===== src/rtl/cpu_sequencer.sv =====
// ============================================================================
// cpu_sequencer
// ----------------------------------------------------------------------------
// Instruction sequencer for the PLC CPU. It runs IEC 61131 style scan cycles
// over Program Memory. Each scan runs the IL instructions at addresses 0
// through prog_last. Every instruction takes three clocks:
//   FETCH  : pm_addr = pc. The synchronous ROM returns the word next clock.
//   DECODE : the PM fields are latched toward the ALU/DM and dm_rd is pulsed.
//   EXEC   : the ALU result is valid combinationally. The write strobes for
//            Data Memory and the Current Result register are raised here.
// After the last instruction, the DONE state pulses scan_done and advances
// scan_cnt. It then either starts the next scan at once (run=1) or returns to
// IDLE (run=0).
//
// Instruction code map, shared with the ALU:
//   01 LD     02 LDN    03 LDI    04 ST     05 STN    06 S      07 R
//   08 AND    09 ANDN   0A ANDI   0B OR     0C ORN    0D ORI    0E XOR
//   0F XORN   10 XORI   11 NOT    12 EQU    13 F_TRIG 14 R_TRIG
//   Any other code is undefined. It raises op_err and is executed as a NOP.
//
// Ports
//   clk           in   1          system clock, rising edge
//   rst           in   1          synchronous reset, active-high
//   run           in   1          run scans; sampled only in IDLE and DONE
//   prog_last     in   PM_ADDR_W  last instruction address; latched at scan start
//   pm_addr       out  PM_ADDR_W  Program Memory address
//   pm_instr_code in   8          instruction code field of the PM word
//   pm_dm_type    in   2          DM access type field (BIT/BYTE/WORD/DWORD)
//   pm_dm_addr    in   DM_ADDR_W  DM operand address field
//   pm_const      in   32         immediate field (routed to the ALU elsewhere)
//   cr_out        in   32         current CR value; bit 0 gates R and S
//   instr_code    out  8          latched instruction code to the ALU
//   dm_type       out  2          latched access type to the ALU/DM
//   dm_addr       out  DM_ADDR_W  latched DM address
//   dm_rd         out  1          DM read strobe (DECODE)
//   dm_we         out  1          DM write enable (EXEC)
//   cr_we         out  1          CR write enable (EXEC)
//   busy          out  1          high whenever not IDLE
//   scan_done     out  1          one-clock pulse in DONE
//   scan_cnt      out  16         completed scan counter, wraps to 0
//   op_err        out  1          one-clock pulse in EXEC for an undefined code
// ============================================================================
module cpu_sequencer #(
    parameter int DM_ADDR_W = 8,
    parameter int PM_ADDR_W = 8
) (
    input  logic                 clk,
    input  logic                 rst,
    input  logic                 run,
    input  logic [PM_ADDR_W-1:0] prog_last,
    output logic [PM_ADDR_W-1:0] pm_addr,
    input  logic [7:0]           pm_instr_code,
    input  logic [1:0]           pm_dm_type,
    input  logic [DM_ADDR_W-1:0] pm_dm_addr,
    input  logic [31:0]          pm_const,
    input  logic [31:0]          cr_out,
    output logic [7:0]           instr_code,
    output logic [1:0]           dm_type,
    output logic [DM_ADDR_W-1:0] dm_addr,
    output logic                 dm_rd,
    output logic                 dm_we,
    output logic                 cr_we,
    output logic                 busy,
    output logic                 scan_done,
    output logic [15:0]          scan_cnt,
    output logic                 op_err
);

    // ------------------------------------------------------------------
    // Instruction codes
    // ------------------------------------------------------------------
    localparam logic [7:0] OP_LD     = 8'h01;
    localparam logic [7:0] OP_LDN    = 8'h02;
    localparam logic [7:0] OP_LDI    = 8'h03;
    localparam logic [7:0] OP_ST     = 8'h04;
    localparam logic [7:0] OP_STN    = 8'h05;
    localparam logic [7:0] OP_S      = 8'h06;
    localparam logic [7:0] OP_R      = 8'h07;
    localparam logic [7:0] OP_AND    = 8'h08;
    localparam logic [7:0] OP_ANDN   = 8'h09;
    localparam logic [7:0] OP_ANDI   = 8'h0A;
    localparam logic [7:0] OP_OR     = 8'h0B;
    localparam logic [7:0] OP_ORN    = 8'h0C;
    localparam logic [7:0] OP_ORI    = 8'h0D;
    localparam logic [7:0] OP_XOR    = 8'h0E;
    localparam logic [7:0] OP_XORN   = 8'h0F;
    localparam logic [7:0] OP_XORI   = 8'h10;
    localparam logic [7:0] OP_NOT    = 8'h11;
    localparam logic [7:0] OP_EQU    = 8'h12;
    localparam logic [7:0] OP_F_TRIG = 8'h13;
    localparam logic [7:0] OP_R_TRIG = 8'h14;

    typedef enum logic [2:0] {
        ST_IDLE   = 3'd0,
        ST_FETCH  = 3'd1,
        ST_DECODE = 3'd2,
        ST_EXEC   = 3'd3,
        ST_DONE   = 3'd4
    } state_t;

    // ------------------------------------------------------------------
    // Decode helpers
    // ------------------------------------------------------------------

    // Instructions whose result lands in CR.
    function automatic logic writes_cr(input logic [7:0] code);
        logic hit;
        hit = 1'b0;
        case (code)
            OP_LD, OP_LDN, OP_LDI,
            OP_AND, OP_ANDN, OP_ANDI,
            OP_OR, OP_ORN, OP_ORI,
            OP_XOR, OP_XORN, OP_XORI,
            OP_NOT, OP_EQU,
            OP_F_TRIG, OP_R_TRIG: hit = 1'b1;
            default:              hit = 1'b0;
        endcase
        return hit;
    endfunction

    // Instructions that always write Data Memory. The edge detectors also
    // write DM, because they keep their previous input sample there.
    function automatic logic writes_dm(input logic [7:0] code);
        logic hit;
        hit = 1'b0;
        case (code)
            OP_ST, OP_STN, OP_F_TRIG, OP_R_TRIG: hit = 1'b1;
            default:                             hit = 1'b0;
        endcase
        return hit;
    endfunction

    // S and R write DM only when CR bit 0 is set.
    function automatic logic is_set_reset(input logic [7:0] code);
        return (code == OP_S) || (code == OP_R);
    endfunction

    // ------------------------------------------------------------------
    // State
    // ------------------------------------------------------------------
    state_t                 state_q,      state_d;
    logic [PM_ADDR_W-1:0]   pc_q,         pc_d;
    logic [PM_ADDR_W-1:0]   prog_last_q,  prog_last_d;
    logic [7:0]             instr_code_q, instr_code_d;
    logic [1:0]             dm_type_q,    dm_type_d;
    logic [DM_ADDR_W-1:0]   dm_addr_q,    dm_addr_d;
    logic [15:0]            scan_cnt_q,   scan_cnt_d;

    // The immediate operand goes straight from PM to the ALU, and only bit 0
    // of CR matters here. The remaining bits are folded into one signal so
    // that every input is seen as consumed.
    logic unused_inputs;
    assign unused_inputs = ^{pm_const, cr_out[31:1]};

    // ------------------------------------------------------------------
    // Next-state and strobe logic
    // ------------------------------------------------------------------
    always_comb begin
        state_d      = state_q;
        pc_d         = pc_q;
        prog_last_d  = prog_last_q;
        instr_code_d = instr_code_q;
        dm_type_d    = dm_type_q;
        dm_addr_d    = dm_addr_q;
        scan_cnt_d   = scan_cnt_q;
        dm_rd        = 1'b0;
        dm_we        = 1'b0;
        cr_we        = 1'b0;
        op_err       = 1'b0;
        scan_done    = 1'b0;

        case (state_q)
            ST_IDLE: begin
                pc_d = '0;
                if (run) begin
                    prog_last_d = prog_last;
                    state_d     = ST_FETCH;
                end
            end

            // pm_addr follows pc. The ROM word appears in DECODE.
            ST_FETCH: begin
                state_d = ST_DECODE;
            end

            ST_DECODE: begin
                instr_code_d = pm_instr_code;
                dm_type_d    = pm_dm_type;
                dm_addr_d    = pm_dm_addr;
                dm_rd        = 1'b1;
                state_d      = ST_EXEC;
            end

            ST_EXEC: begin
                if (writes_cr(instr_code_q)) begin
                    cr_we = 1'b1;
                end
                if (writes_dm(instr_code_q)) begin
                    dm_we = 1'b1;
                end else if (is_set_reset(instr_code_q)) begin
                    dm_we = cr_out[0];
                end
                // Undefined codes flag an error but otherwise behave as NOP.
                if (!writes_cr(instr_code_q) && !writes_dm(instr_code_q) &&
                    !is_set_reset(instr_code_q)) begin
                    op_err = 1'b1;
                end

                // The comparison is against the value latched at scan start,
                // so changes on prog_last mid-scan cannot cut a scan short.
                if (pc_q == prog_last_q) begin
                    state_d = ST_DONE;
                end else begin
                    pc_d    = pc_q + 1'b1;
                    state_d = ST_FETCH;
                end
            end

            ST_DONE: begin
                scan_done  = 1'b1;
                scan_cnt_d = scan_cnt_q + 16'd1;
                pc_d       = '0;
                // run is sampled only here and in IDLE. Dropping it
                // mid-scan therefore lets the scan finish.
                if (run) begin
                    prog_last_d = prog_last;
                    state_d     = ST_FETCH;
                end else begin
                    state_d     = ST_IDLE;
                end
            end

            default: begin
                state_d = ST_IDLE;
                pc_d    = '0;
            end
        endcase
    end

    // ------------------------------------------------------------------
    // Registers
    // ------------------------------------------------------------------
    always_ff @(posedge clk) begin
        if (rst) begin
            state_q      <= ST_IDLE;
            pc_q         <= '0;
            prog_last_q  <= '0;
            instr_code_q <= '0;
            dm_type_q    <= '0;
            dm_addr_q    <= '0;
            scan_cnt_q   <= '0;
        end else begin
            state_q      <= state_d;
            pc_q         <= pc_d;
            prog_last_q  <= prog_last_d;
            instr_code_q <= instr_code_d;
            dm_type_q    <= dm_type_d;
            dm_addr_q    <= dm_addr_d;
            scan_cnt_q   <= scan_cnt_d;
        end
    end

    // ------------------------------------------------------------------
    // Outputs
    // ------------------------------------------------------------------
    // All write strobes decode from the state register. The first cycle after
    // reset is therefore IDLE, and it can never carry a leftover write.
    assign pm_addr    = pc_q;
    assign instr_code = instr_code_q;
    assign dm_type    = dm_type_q;
    assign dm_addr    = dm_addr_q;
    assign scan_cnt   = scan_cnt_q;
    assign busy       = (state_q != ST_IDLE);

endmodule

===== config.mk =====
export PLATFORM = ihp-sg13g2
export DESIGN_NAME = cpu_sequencer
export DESIGN_NICKNAME = d
export VERILOG_FILES = /design/src/rtl/cpu_sequencer.sv
export SDC_FILE = /design/constraint.sdc
export NUM_CORES = 1
export LEC_CHECK = 0
export ABC_AREA = 1
export BUFFER_PORTS_ARGS = -buffer_cell sg13g2_buf_2
export CORE_ASPECT_RATIO = 0.5
export CORE_MARGIN = 18
export CORE_UTILIZATION = 40
export DETAILED_ROUTE_END_ITERATION = 8
export PLACE_DENSITY = 0.7
export SLEW_MARGIN = 40
export SYNTH_ARGS = -nofsm -noshare
export SYNTH_HDL_FRONTEND = slang
export SYNTH_SLANG_ARGS = --single-unit

===== constraint.sdc =====
create_clock -name clk -period 1.7 [get_ports clk]
set_input_delay 0.085 -clock clk [delete_from_list [all_inputs] [get_ports clk]]
set_output_delay 0.085 -clock clk [all_outputs]
set_load 0.005 [all_outputs]

==> flow_metrics.tcl, run 1 <==
set metrics [dict create \
    design.core.area_sq_um 11580 \
    worst_slew_margin_rel_pct 89.78 \
    port_buffers 77 \
    grt_max_degree 9 \
    drive_above_1_share_pct 20.66 \
    drv_cap 0 \
    routed_wire_length_per_instance_um 18.95 \
    ir_worst_vdd_mv 11.63 \
    fin_crit_ns 1.518 \
    synth_sequential_area_ratio_pct 56.06 \
    critical_path.max_stage_delay_ns 0.21 \
    holdCritPathClass "in -> reg" \
    run_status "completed" \
    initial_utilization_pct 40.77 \
    die_h_um 112.8 \
    timing_worst_slew_pin_value_ns 0.2562 \
    fin_worst_hold_slack_ns 0.06937 \
    h_tree_depth 3 \
    floorplan.die.width_um 189.6 \
    clock_tree.buffer_depth 2 \
    final_antenna_net_count 0 \
    fanout_violations 0 \
    gp_routability_congestion 0.5124 \
    worst_ep_arrival_time_ns 1.57 \
    layout_worst_path_cycle_share_pct 89.30 \
    critical_path.cell_chain "nor2_2 -> nand2_2 -> nor2_2 -> nand4_1 -> buf_2 -> nor3_2 -> nand4_1 -> nor3_2 -> and2_1 -> nor2_1 -> nor2_2" \
    critPathBufInv 1 \
    antenna_found_initial 0 \
    power_frac_seq_pct 66.5 \
    setup_tns_ns 0 \
    area.growth.synth_to_final_pct 29.10 \
    ctsRootBufferMaster "sg13g2_buf_8" \
    setup-violations-final 0 \
    detail_route.iter0.violations 93 \
    grt-ovfl-total 0 \
    die-area_sq_um 21390 \
    path_common_cell "sg13g2_nor2_2" \
    n_fill_cell 691 \
    fin_skew_ns 0.002196 \
    routed-via-count 2204 \
    synthesis.instances 305 \
    antenna-diode-count 0 \
    layout.nets 548 \
    numClockSinks 54 \
    p_leak_nw 366.2 \
    timing.critical_path.from_type "flip-flop" \
    insertion_delay_ns 0.17 \
    critPathKind "reg -> reg" \
    place_hpwl_um 7095 \
    post_layout_nonfiller_instances 455 \
    critical_path.max_fanout 5 \
    swShare_pct 16.92 \
    tritoncts "done" \
    unrepaired_setup_endpoints_after_global_routing "false" \
    detail_route.vias_per_cell 4.844 \
    clock_pin_transition_on_the_worst_setup_and_hold_timing_paths_ns 0.03 \
    firstDrtPassIters 4 \
    synth.lib_cells_used.distinct 22 \
    final_design_area_no_fill_sq_um 6093 \
    maxSlewViolCount 0 \
    p_total_mw 2.798 \
    setup.worst_path.end_class "flip-flop" \
    numCtsBuffers 9 \
    grt_pass1_vias 2233 \
    global_route_hottest_layer "Metal2" \
    hold_viol_final 0 \
    dpl.cell_count 443 \
    globalRoutemetal3Util_pct 8.770 \
    combined_area_of_all_synthesized_cells_sq_um 4719 \
    internal_power_mw 2.324 \
    drt-total-wl_um 8621 \
    grt_usage_pct 5.634 \
    metal4_usage_pct 0 \
    power_frac_comb_pct 9.3 \
    grt_use_metal2_pct 14.59 \
    nWellTaps 0 \
    power.share.clock_pct 24.1 \
    max_freq_mhz 658.7 \
    grt_first_pass_wirelength_um 13630 \
    yosys_register_bits 54 \
    p_per_area_nw_per_um2 459.3 \
    drt_drc 0 \
    syn_area_per_cell_sq_um 15.47 \
    placement.cell_area_sq_um 5861 \
    critical_path.top_delay_family "simple AND/OR/NAND/NOR gates" \
    critical-path-slowest-cell "sg13g2_dfrbpq_1" \
    cts_repair_resize_count 0 \
    io_pins 141 \
    worst_ep_required_time_ns 1.75 \
    std_cell_rows 20 \
    synth.yosys.warnings 1 \
    total_switching_power_mw 0.4734 \
]
per-stage QoR:
step                worst slack, ns  utilization [%]
floorplan                    0.2975                -
global placement             0.1940            50.63
detailed placement           0.1672            50.63
CTS                          0.1542            52.55
global route                0.01768            52.63
finish                       0.1820            52.63
cells in the mapped netlist, drive strengths merged:
master | n | area (sq um)
a21o | 1 | 12.70
and3 | 1 | 12.70
a21oi | 39 | 353.8
nor2b | 6 | 54.43
tiehi | 1 | 7.258
nand2 | 26 | 196.0
inv | 50 | 272.2
nand2b | 2 | 18.14
o21ai | 31 | 281.2
buf | 9 | 65.32
dfrbpq | 54 | 2645
nand3 | 9 | 81.65
a221oi | 1 | 14.52
xnor2 | 9 | 130.6
nor3 | 24 | 232.2
nor4 | 2 | 21.77
nand4 | 4 | 43.55
nor2 | 34 | 257.6
and2 | 2 | 18.14
flip-flops by register name, indices dropped and copies added (netlist names), named ones only:
name,flops
dm_addr,8
dm_type,2
scan_cnt,16
state_q,3
instr_code,8
prog_last_q,8
pm_addr,8
layout make-up:
cell class	instances	area [sq um]	area share, %
Sequential cell	54	2645	43.42
Multi-Input combinational cell	191	1729	28.38
Timing Repair Buffer	95	831.0	13.64
Tie cell	54	391.9	6.432
Inverter	50	272.2	4.467
Clock buffer	9	212.3	3.484
Clock inverter	2	10.89	0.1787
worst reg2reg max path: cells and delay by family (launching register included):
family	cells	stage delay (ns)
and+or+nand+nor	10	1.07
DFF	1	0.21
buffers and inverters	1	0.11
worst paths after layout:
| path | cells past startpoint | slack [ns] | startpoint | to |
|---|---|---|---|---|
| setup / recovery | 11 | 0.18 | state_q[0] | scan_cnt[14] |
| hold / removal | 2 | 0.07 | rst | scan_cnt[2] |
| setup reg to reg | 11 | 0.18 | state_q[0] | scan_cnt[14] |
| hold reg to reg | 2 | 0.29 | prog_last_q[1] | prog_last_q[1] |
timing repair:
item | 4_1_cts | 5_1_grt
endpoints found under the hold margin | 0 | 0
hold buffers | 0 | 0
setup endpoints to repair | 0 | 1
setup buffers | 0 | 1
placed cells by master, fill, tap and decap left out:
cell type        count
sg13g2_nand3_1       9
sg13g2_nand2_1      24
sg13g2_tiehi        54
sg13g2_nor2_2        3
sg13g2_a21oi_1      39
sg13g2_and2_1        2
sg13g2_buf_1        17
sg13g2_a21o_1        1
sg13g2_nand2b_1      2
sg13g2_nor2b_1       6
sg13g2_a221oi_1      1
sg13g2_xnor2_1       9
sg13g2_nor3_1       22
sg13g2_dfrbpq_1     54
sg13g2_buf_8         9
sg13g2_nand4_1       4
sg13g2_buf_2        78
sg13g2_nor4_1        2
sg13g2_nor2_1       31
sg13g2_and3_1        1
sg13g2_nor3_2        2
sg13g2_o21ai_1      31
sg13g2_nand2_2       2
sg13g2_inv_1        52
power groups by stage:
stage	Sequential, mW	Combinational (mW)	Clock (mW)
floorplan	1.87	0.151	0
global placement	1.88	0.256	0
detailed placement	1.88	0.260	0
CTS	1.86	0.261	0.705
global route	1.87	0.298	0.753
finish	1.86	0.261	0.676
cells by family (layout without fill, tap and decap cells):
kind of cell,after synthesis,after routing,share of synthesized area (%)
AND/OR/NAND/NOR,110,110,19.84
XOR/XNOR,9,9,2.768
flip-flops,54,54,56.06
AO/OA/AOI/OAI,72,72,14.03
buffers and inverters,59,156,7.151
other,1,54,0.1538
routing by layer:
layer | wire (um) | vias to the layer above
Metal1 | - | 1288
Metal2 | 4850 | 896
Metal3 | 3712 | 20
Metal4 | 58 | 0
Metal5 | 0 | -
Note: power is estimated with default switching activity, not from simulation.
==> run 2: changes to the inputs <==
Settings changed: MAX_ROUTING_LAYER from default to Metal4.
==> run 2 against run 1 <==
Worst setup slack better by 0.011 ns. Via count is 0.73% higher. Flip-flop and latch count did not move. Combinational power about the same. Power barely moved. Cell area unchanged. Register-to-register slack hardly changed. Final cell count is the same. Clock power is essentially flat. Count of clock-buffer cells in the layout did not move.
==> flow_metrics.tcl, run 2 (same netlist as run 1, synthesis figures left out) <==
set metrics [dict create \
    design.core.area_sq_um 11580 \
    antenna-diode-count 0 \
    wirelength_metal2_um 4764 \
    max_freq_mhz 663.4 \
    worst_slew_margin_rel_pct 89.31 \
    final_common_cell "sg13g2_buf_2" \
    maxSlewViolCount 0 \
    dp_slack_ns 0.1672 \
    routed-via-count 2220 \
    postLayoutCoreUtil_pct 52.63 \
    most_frequent_cells_in_the_layout "78 x sg13g2_buf_2, 54 x sg13g2_dfrbpq_1, 54 x sg13g2_tiehi" \
    drive_above_1_share_pct 20.66 \
    drv_cap 0 \
    place_hpwl_um 7095 \
    detail_route.iter0.violations 60 \
    setup_slack_ns 0.1926 \
    drt-total-wl_um 8621 \
    holdCritPathClass "in -> reg" \
    largest_register_ffs 16 \
    io_pins 141 \
    critical_path.max_fanout 5 \
    nWellTaps 0 \
    final_design_area_no_fill_sq_um 6093 \
    die_h_um 112.8 \
    total_switching_power_mw 0.4738 \
    numClockSinks 54 \
    p_leak_nw 366.2 \
    n_fill_cell 691 \
    die-area_sq_um 21390 \
    timing_worst_slew_pin_value_ns 0.2681 \
    drt_drc 0 \
    grt_first_pass_wirelength_um 13620 \
    power.share.clock_pct 24.2 \
    worst_ep_required_time_ns 1.75 \
    p_per_area_nw_per_um2 459.3 \
    final_antenna_net_count 0 \
    port_buffers 77 \
    critPathKind "reg -> reg" \
    grt_pass1_vias 2241 \
    ir_worst_vdd_mv 11.64 \
    power_frac_seq_pct 66.5 \
    worst_ep_arrival_time_ns 1.56 \
    clock_tree.buffer_depth 2 \
    routed_wire_length_per_instance_um 18.95 \
    metal3_length_um 3732 \
    power_frac_comb_pct 9.3 \
    antenna_found_initial 0 \
    insertion_delay_ns 0.17 \
    layout.nets 548 \
    layout_worst_path_cycle_share_pct 88.67 \
    placement.cell_area_sq_um 5861 \
    fanout_violations 0 \
    swShare_pct 16.93 \
    firstDrtPassIters 4 \
    run_status "completed" \
    grt_max_degree 9 \
    setup_tns_ns 0 \
    std_cell_rows 20 \
    setup-violations-final 0 \
    h_tree_depth 3 \
    initial_utilization_pct 40.77 \
    setup.worst_path.end_class "flip-flop" \
    clock_pin_transition_on_the_worst_setup_and_hold_timing_paths_ns 0.03 \
    route.metal4.wl_um 125 \
    fin_crit_ns 1.507 \
    detail_route.vias_per_cell 4.879 \
    area.growth.synth_to_final_pct 29.10 \
    hold_viol_final 0 \
    ctsRootBufferMaster "sg13g2_buf_8" \
    internal_power_mw 2.324 \
    gp_routability_congestion 0.6400 \
    tritoncts "done" \
    timing.critical_path.from_type "flip-flop" \
    grt-ovfl-total 0 \
    floorplan.die.width_um 189.6 \
    grt_usage_pct 7.867 \
    fin_skew_ns 0.002214 \
    unrepaired_setup_endpoints_after_global_routing "false" \
    numCtsBuffers 9 \
]
## run 2: cell counts in the layout (fill, tap and decap cells not counted)
No cell type changed its count.
## run 2: metal layers
layer	global-route usage (%)	vias up	part of all wire, %
Metal3	8.802	28	43
Metal5	-	-	0
Metal4	0	0	1.4
Metal1	-	1287	-
Metal2	14.46	905	55
## run 2: final cells by class
cell class	count	area (sq um)	share of cell area, %
Tie cell	54	391.9	6.432
Clock inverter	2	10.89	0.1787
Timing Repair Buffer	95	831.0	13.64
Inverter	50	272.2	4.467
Sequential cell	54	2645	43.42
Multi-Input combinational cell	191	1729	28.38
Clock buffer	9	212.3	3.484
## run 2: power by group through the flow
stage | clock network (mW) | logic (mW) | registers (mW)
floorplan | 0 | 0.151 | 1.87
global placement | 0 | 0.256 | 1.88
detailed placement | 0 | 0.260 | 1.88
CTS | 0.705 | 0.261 | 1.86
global route | 0.752 | 0.298 | 1.87
finish | 0.677 | 0.260 | 1.86
## run 2: per-stage QoR
| step | std cells | hold WS [ns] | total power, mW |
|---|---|---|---|
| 2_1_floorplan | 358 | 0.1845 | 2.022 |
| 3_3_place_gp | 443 | 0.2448 | 2.133 |
| 3_5_place_dp | 443 | 0.2478 | 2.139 |
| 4_1_cts | 454 | 0.05757 | 2.828 |
| 5_1_grt | 455 | 0.05882 | 2.918 |
| 6_report | 455 | 0.06966 | 2.799 |
## run 2: critical path: stages, from the launching register on
cell and delay (ns):
sg13g2_dfrbpq_1 0.21, sg13g2_nor2_2 0.13, sg13g2_nand2_2 0.10, sg13g2_nor2_2 0.07, sg13g2_nand4_1 0.09, sg13g2_buf_2 0.11
sg13g2_nor3_2 0.10, sg13g2_nand4_1 0.16, sg13g2_nor3_2 0.20, sg13g2_and2_1 0.14, sg13g2_nor2_1 0.04, sg13g2_nor2_2 0.04
## run 2: path summary, 6_finish.rpt
check                      start             end  slack [ns]  depth (start not counted)
setup reg to reg      state_q[0]    scan_cnt[14]        0.19                         11
hold reg to reg   prog_last_q[1]  prog_last_q[1]        0.29                          2
hold / removal               rst     scan_cnt[2]        0.07                          2
setup / recovery      state_q[0]    scan_cnt[14]        0.19                         11
## run 2: timing repair
action / CTS / global route
setup endpoints to repair: 0 / 1
setup buffers: 0 / 1
gates resized for setup: 0 / 0
hold buffers: 0 / 0
==> run 3: changes to the inputs <==
Settings changed: BUFFER_PORTS_ARGS -buffer_cell sg13g2_buf_2 to default, DONT_BUFFER_PORTS from default to 1, PLACE_DENSITY 0.7 to default.
Clock period 1.7 ns to 1.4 ns, I/O delays scaled along.
==> run 3 against run 2 <==
Routed wire length is 8.1% higher. Sequential share of layout area is 2.4 points higher. Clock skew is 0.00070 ns higher. Worst hold slack got worse by 0.048 ns. Via count grew 0.50%. Fmax grew 10%. Combinational power grew 10%. Worst setup slack worse by 0.16 ns. Power up 21%. Sequential power is 22% higher. Count of clock-buffer cells in the layout stayed put. Critical path type unchanged. Critical endpoint unchanged. Largest power group unchanged.
==> flow_metrics.tcl, run 3 (same netlist as run 1, synthesis figures left out) <==
set metrics [dict create \
    run_status "completed" \
    h_tree_depth 3 \
    ctsRootBufferMaster "sg13g2_buf_8" \
    gp_routability_congestion 0.6947 \
    worst_ep_required_time_ns 1.46 \
    clock_tree.buffer_depth 2 \
    grt_usage_pct 8.271 \
    ir_worst_vdd_mv 3.328 \
    tritoncts "done" \
    floorplan.die.width_um 189.6 \
    die_h_um 112.8 \
    detail_route.iter0.violations 100 \
    largest_register_ffs 16 \
    antenna-diode-count 0 \
    port_buffers 0 \
    critical_path.cell_chain "nor2_2 -> nand2_2 -> nor2_2 -> nand4_1 -> nor3_2 -> nand4_1 -> nor3_2 -> and2_1 -> nor2_1 -> nor2_2" \
    most_frequent_cells_in_the_layout "54 x sg13g2_tiehi, 52 x sg13g2_inv_1, 51 x sg13g2_dfrbpq_1" \
    drive_above_1_share_pct 5.085 \
    ff2ff_setup_slack_ns 0.03 \
    hold_viol_final 0 \
    worst_ep_arrival_time_ns 1.42 \
    critical-path-slowest-cell "sg13g2_dfrbpq_2" \
    maxSlewViolCount 0 \
    critPathKind "reg -> reg" \
    die-area_sq_um 21390 \
    fin_worst_hold_slack_ns 0.02193 \
    timing.critical_path.from_type "flip-flop" \
    final_design_area_no_fill_sq_um 5788 \
    critical_path.max_stage_delay_ns 0.19 \
    insertion_delay_ns 0.18 \
    numCtsBuffers 9 \
    io_pins 141 \
    routed_wire_length_per_instance_um 22.55 \
    n_fill_cell 667 \
    final_common_cell "sg13g2_tiehi" \
    nWellTaps 0 \
    timing_worst_slew_pin_value_ns 0.2055 \
    holdCritPathClass "in -> reg" \
    drt_drc 0 \
    grt_pass1_vias 2176 \
    path_common_cell "sg13g2_nor2_2" \
    fin_crit_ns 1.366 \
    setup-violations-final 0 \
    std_cell_rows 20 \
    max_freq_mhz 732.1 \
    setup.worst_path.end_class "flip-flop" \
    layout.nets 506 \
    p_per_area_nw_per_um2 587.2 \
    drv_cap 0 \
    drt-total-wl_um 9315 \
    antenna_found_initial 0 \
    grt-ovfl-total 0 \
    design.core.area_sq_um 11580 \
    critical_path.max_fanout 5 \
    layout_worst_path_cycle_share_pct 97.57 \
    detail_route.vias_per_cell 5.402 \
    initial_utilization_pct 40.77 \
    p_leak_nw 387.6 \
    area.growth.synth_to_final_pct 22.65 \
    unrepaired_setup_endpoints_after_global_routing "true" \
    place_hpwl_um 7179 \
    grt_first_pass_wirelength_um 14100 \
    routed-via-count 2231 \
    final_antenna_net_count 0 \
    firstDrtPassIters 4 \
    worst_slew_margin_rel_pct 91.81 \
    fin_skew_ns 0.002919 \
    postLayoutCoreUtil_pct 50.00 \
    numClockSinks 54 \
    fanout_violations 0 \
    clock_pin_transition_on_the_worst_setup_and_hold_timing_paths_ns 0.03 \
    grt_max_degree 19 \
    placement.cell_area_sq_um 5273 \
]
run 3: cell count changes in the layout (fill, tap and decap cells not counted):
cell	change
sg13g2_buf_2	-77
sg13g2_buf_1	+21
sg13g2_dlygate4sd3_1	+14
sg13g2_dfrbpq_1	-3
sg13g2_dfrbpq_2	+3
sg13g2_nor3_1	-1
sg13g2_nor3_2	+1
run 3: what timing repair did:
action	CTS	global route
hold buffers	14	0
resized for setup	0	4
setup buffers	0	4
endpoints found under the setup margin	0	6
hold endpoints to repair	31	0
run 3: final timing paths:
| path | startpoint | endpoint | cells after the start |
|---|---|---|---|
| worst min-delay path | pm_instr_code[2] | instr_code[2] | 2 |
| worst max register to register | state_q[0] | scan_cnt[14] | 10 |
| worst max-delay path | state_q[0] | scan_cnt[14] | 10 |
| worst min register to register | prog_last_q[2] | prog_last_q[2] | 2 |
run 3: final cells by class:
cell class | count | area, sq um | share of cell area, %
tie | 54 | 391.9 | 6.771
multi-input combinational | 191 | 1736 | 30.00
inverter | 50 | 272.2 | 4.702
timing repair buffer | 53 | 513.5 | 8.871
sequential | 54 | 2651 | 45.80
clock inverter | 2 | 10.89 | 0.1881
clock buffer | 9 | 212.3 | 3.668
run 3: metal layers:
layer	up-vias	global-route usage (%)	wire (um)
Metal1	1210	-	-
Metal5	-	-	0
Metal2	990	15.00	5168
Metal4	0	0	120
Metal3	31	9.396	4025
run 3: critical path: cells and delay by family (launching register included):
family / cells / cell delay (ns)
AND/OR/NAND/NOR: 10 / 1.07
flip-flops: 1 / 0.19
run 3: stage by stage:
stage	setup slack, ns	std cells	power (mW)	setup TNS, ns
final	0.03406	413	3.398	0
after global routing	-0.1397	413	3.539	-0.3853
after global placement	0.04635	381	2.527	0
after floorplan	-0.002470	358	2.455	-0.002470
after detailed placement	0.01144	381	2.539	0
after CTS	0.003012	406	3.422	0
run 3: power by group:
group          switching, mW  internal [mW]
clock network          0.364          0.477
logic                  0.176          0.111
registers             0.0522           2.22
total                  0.592           2.81
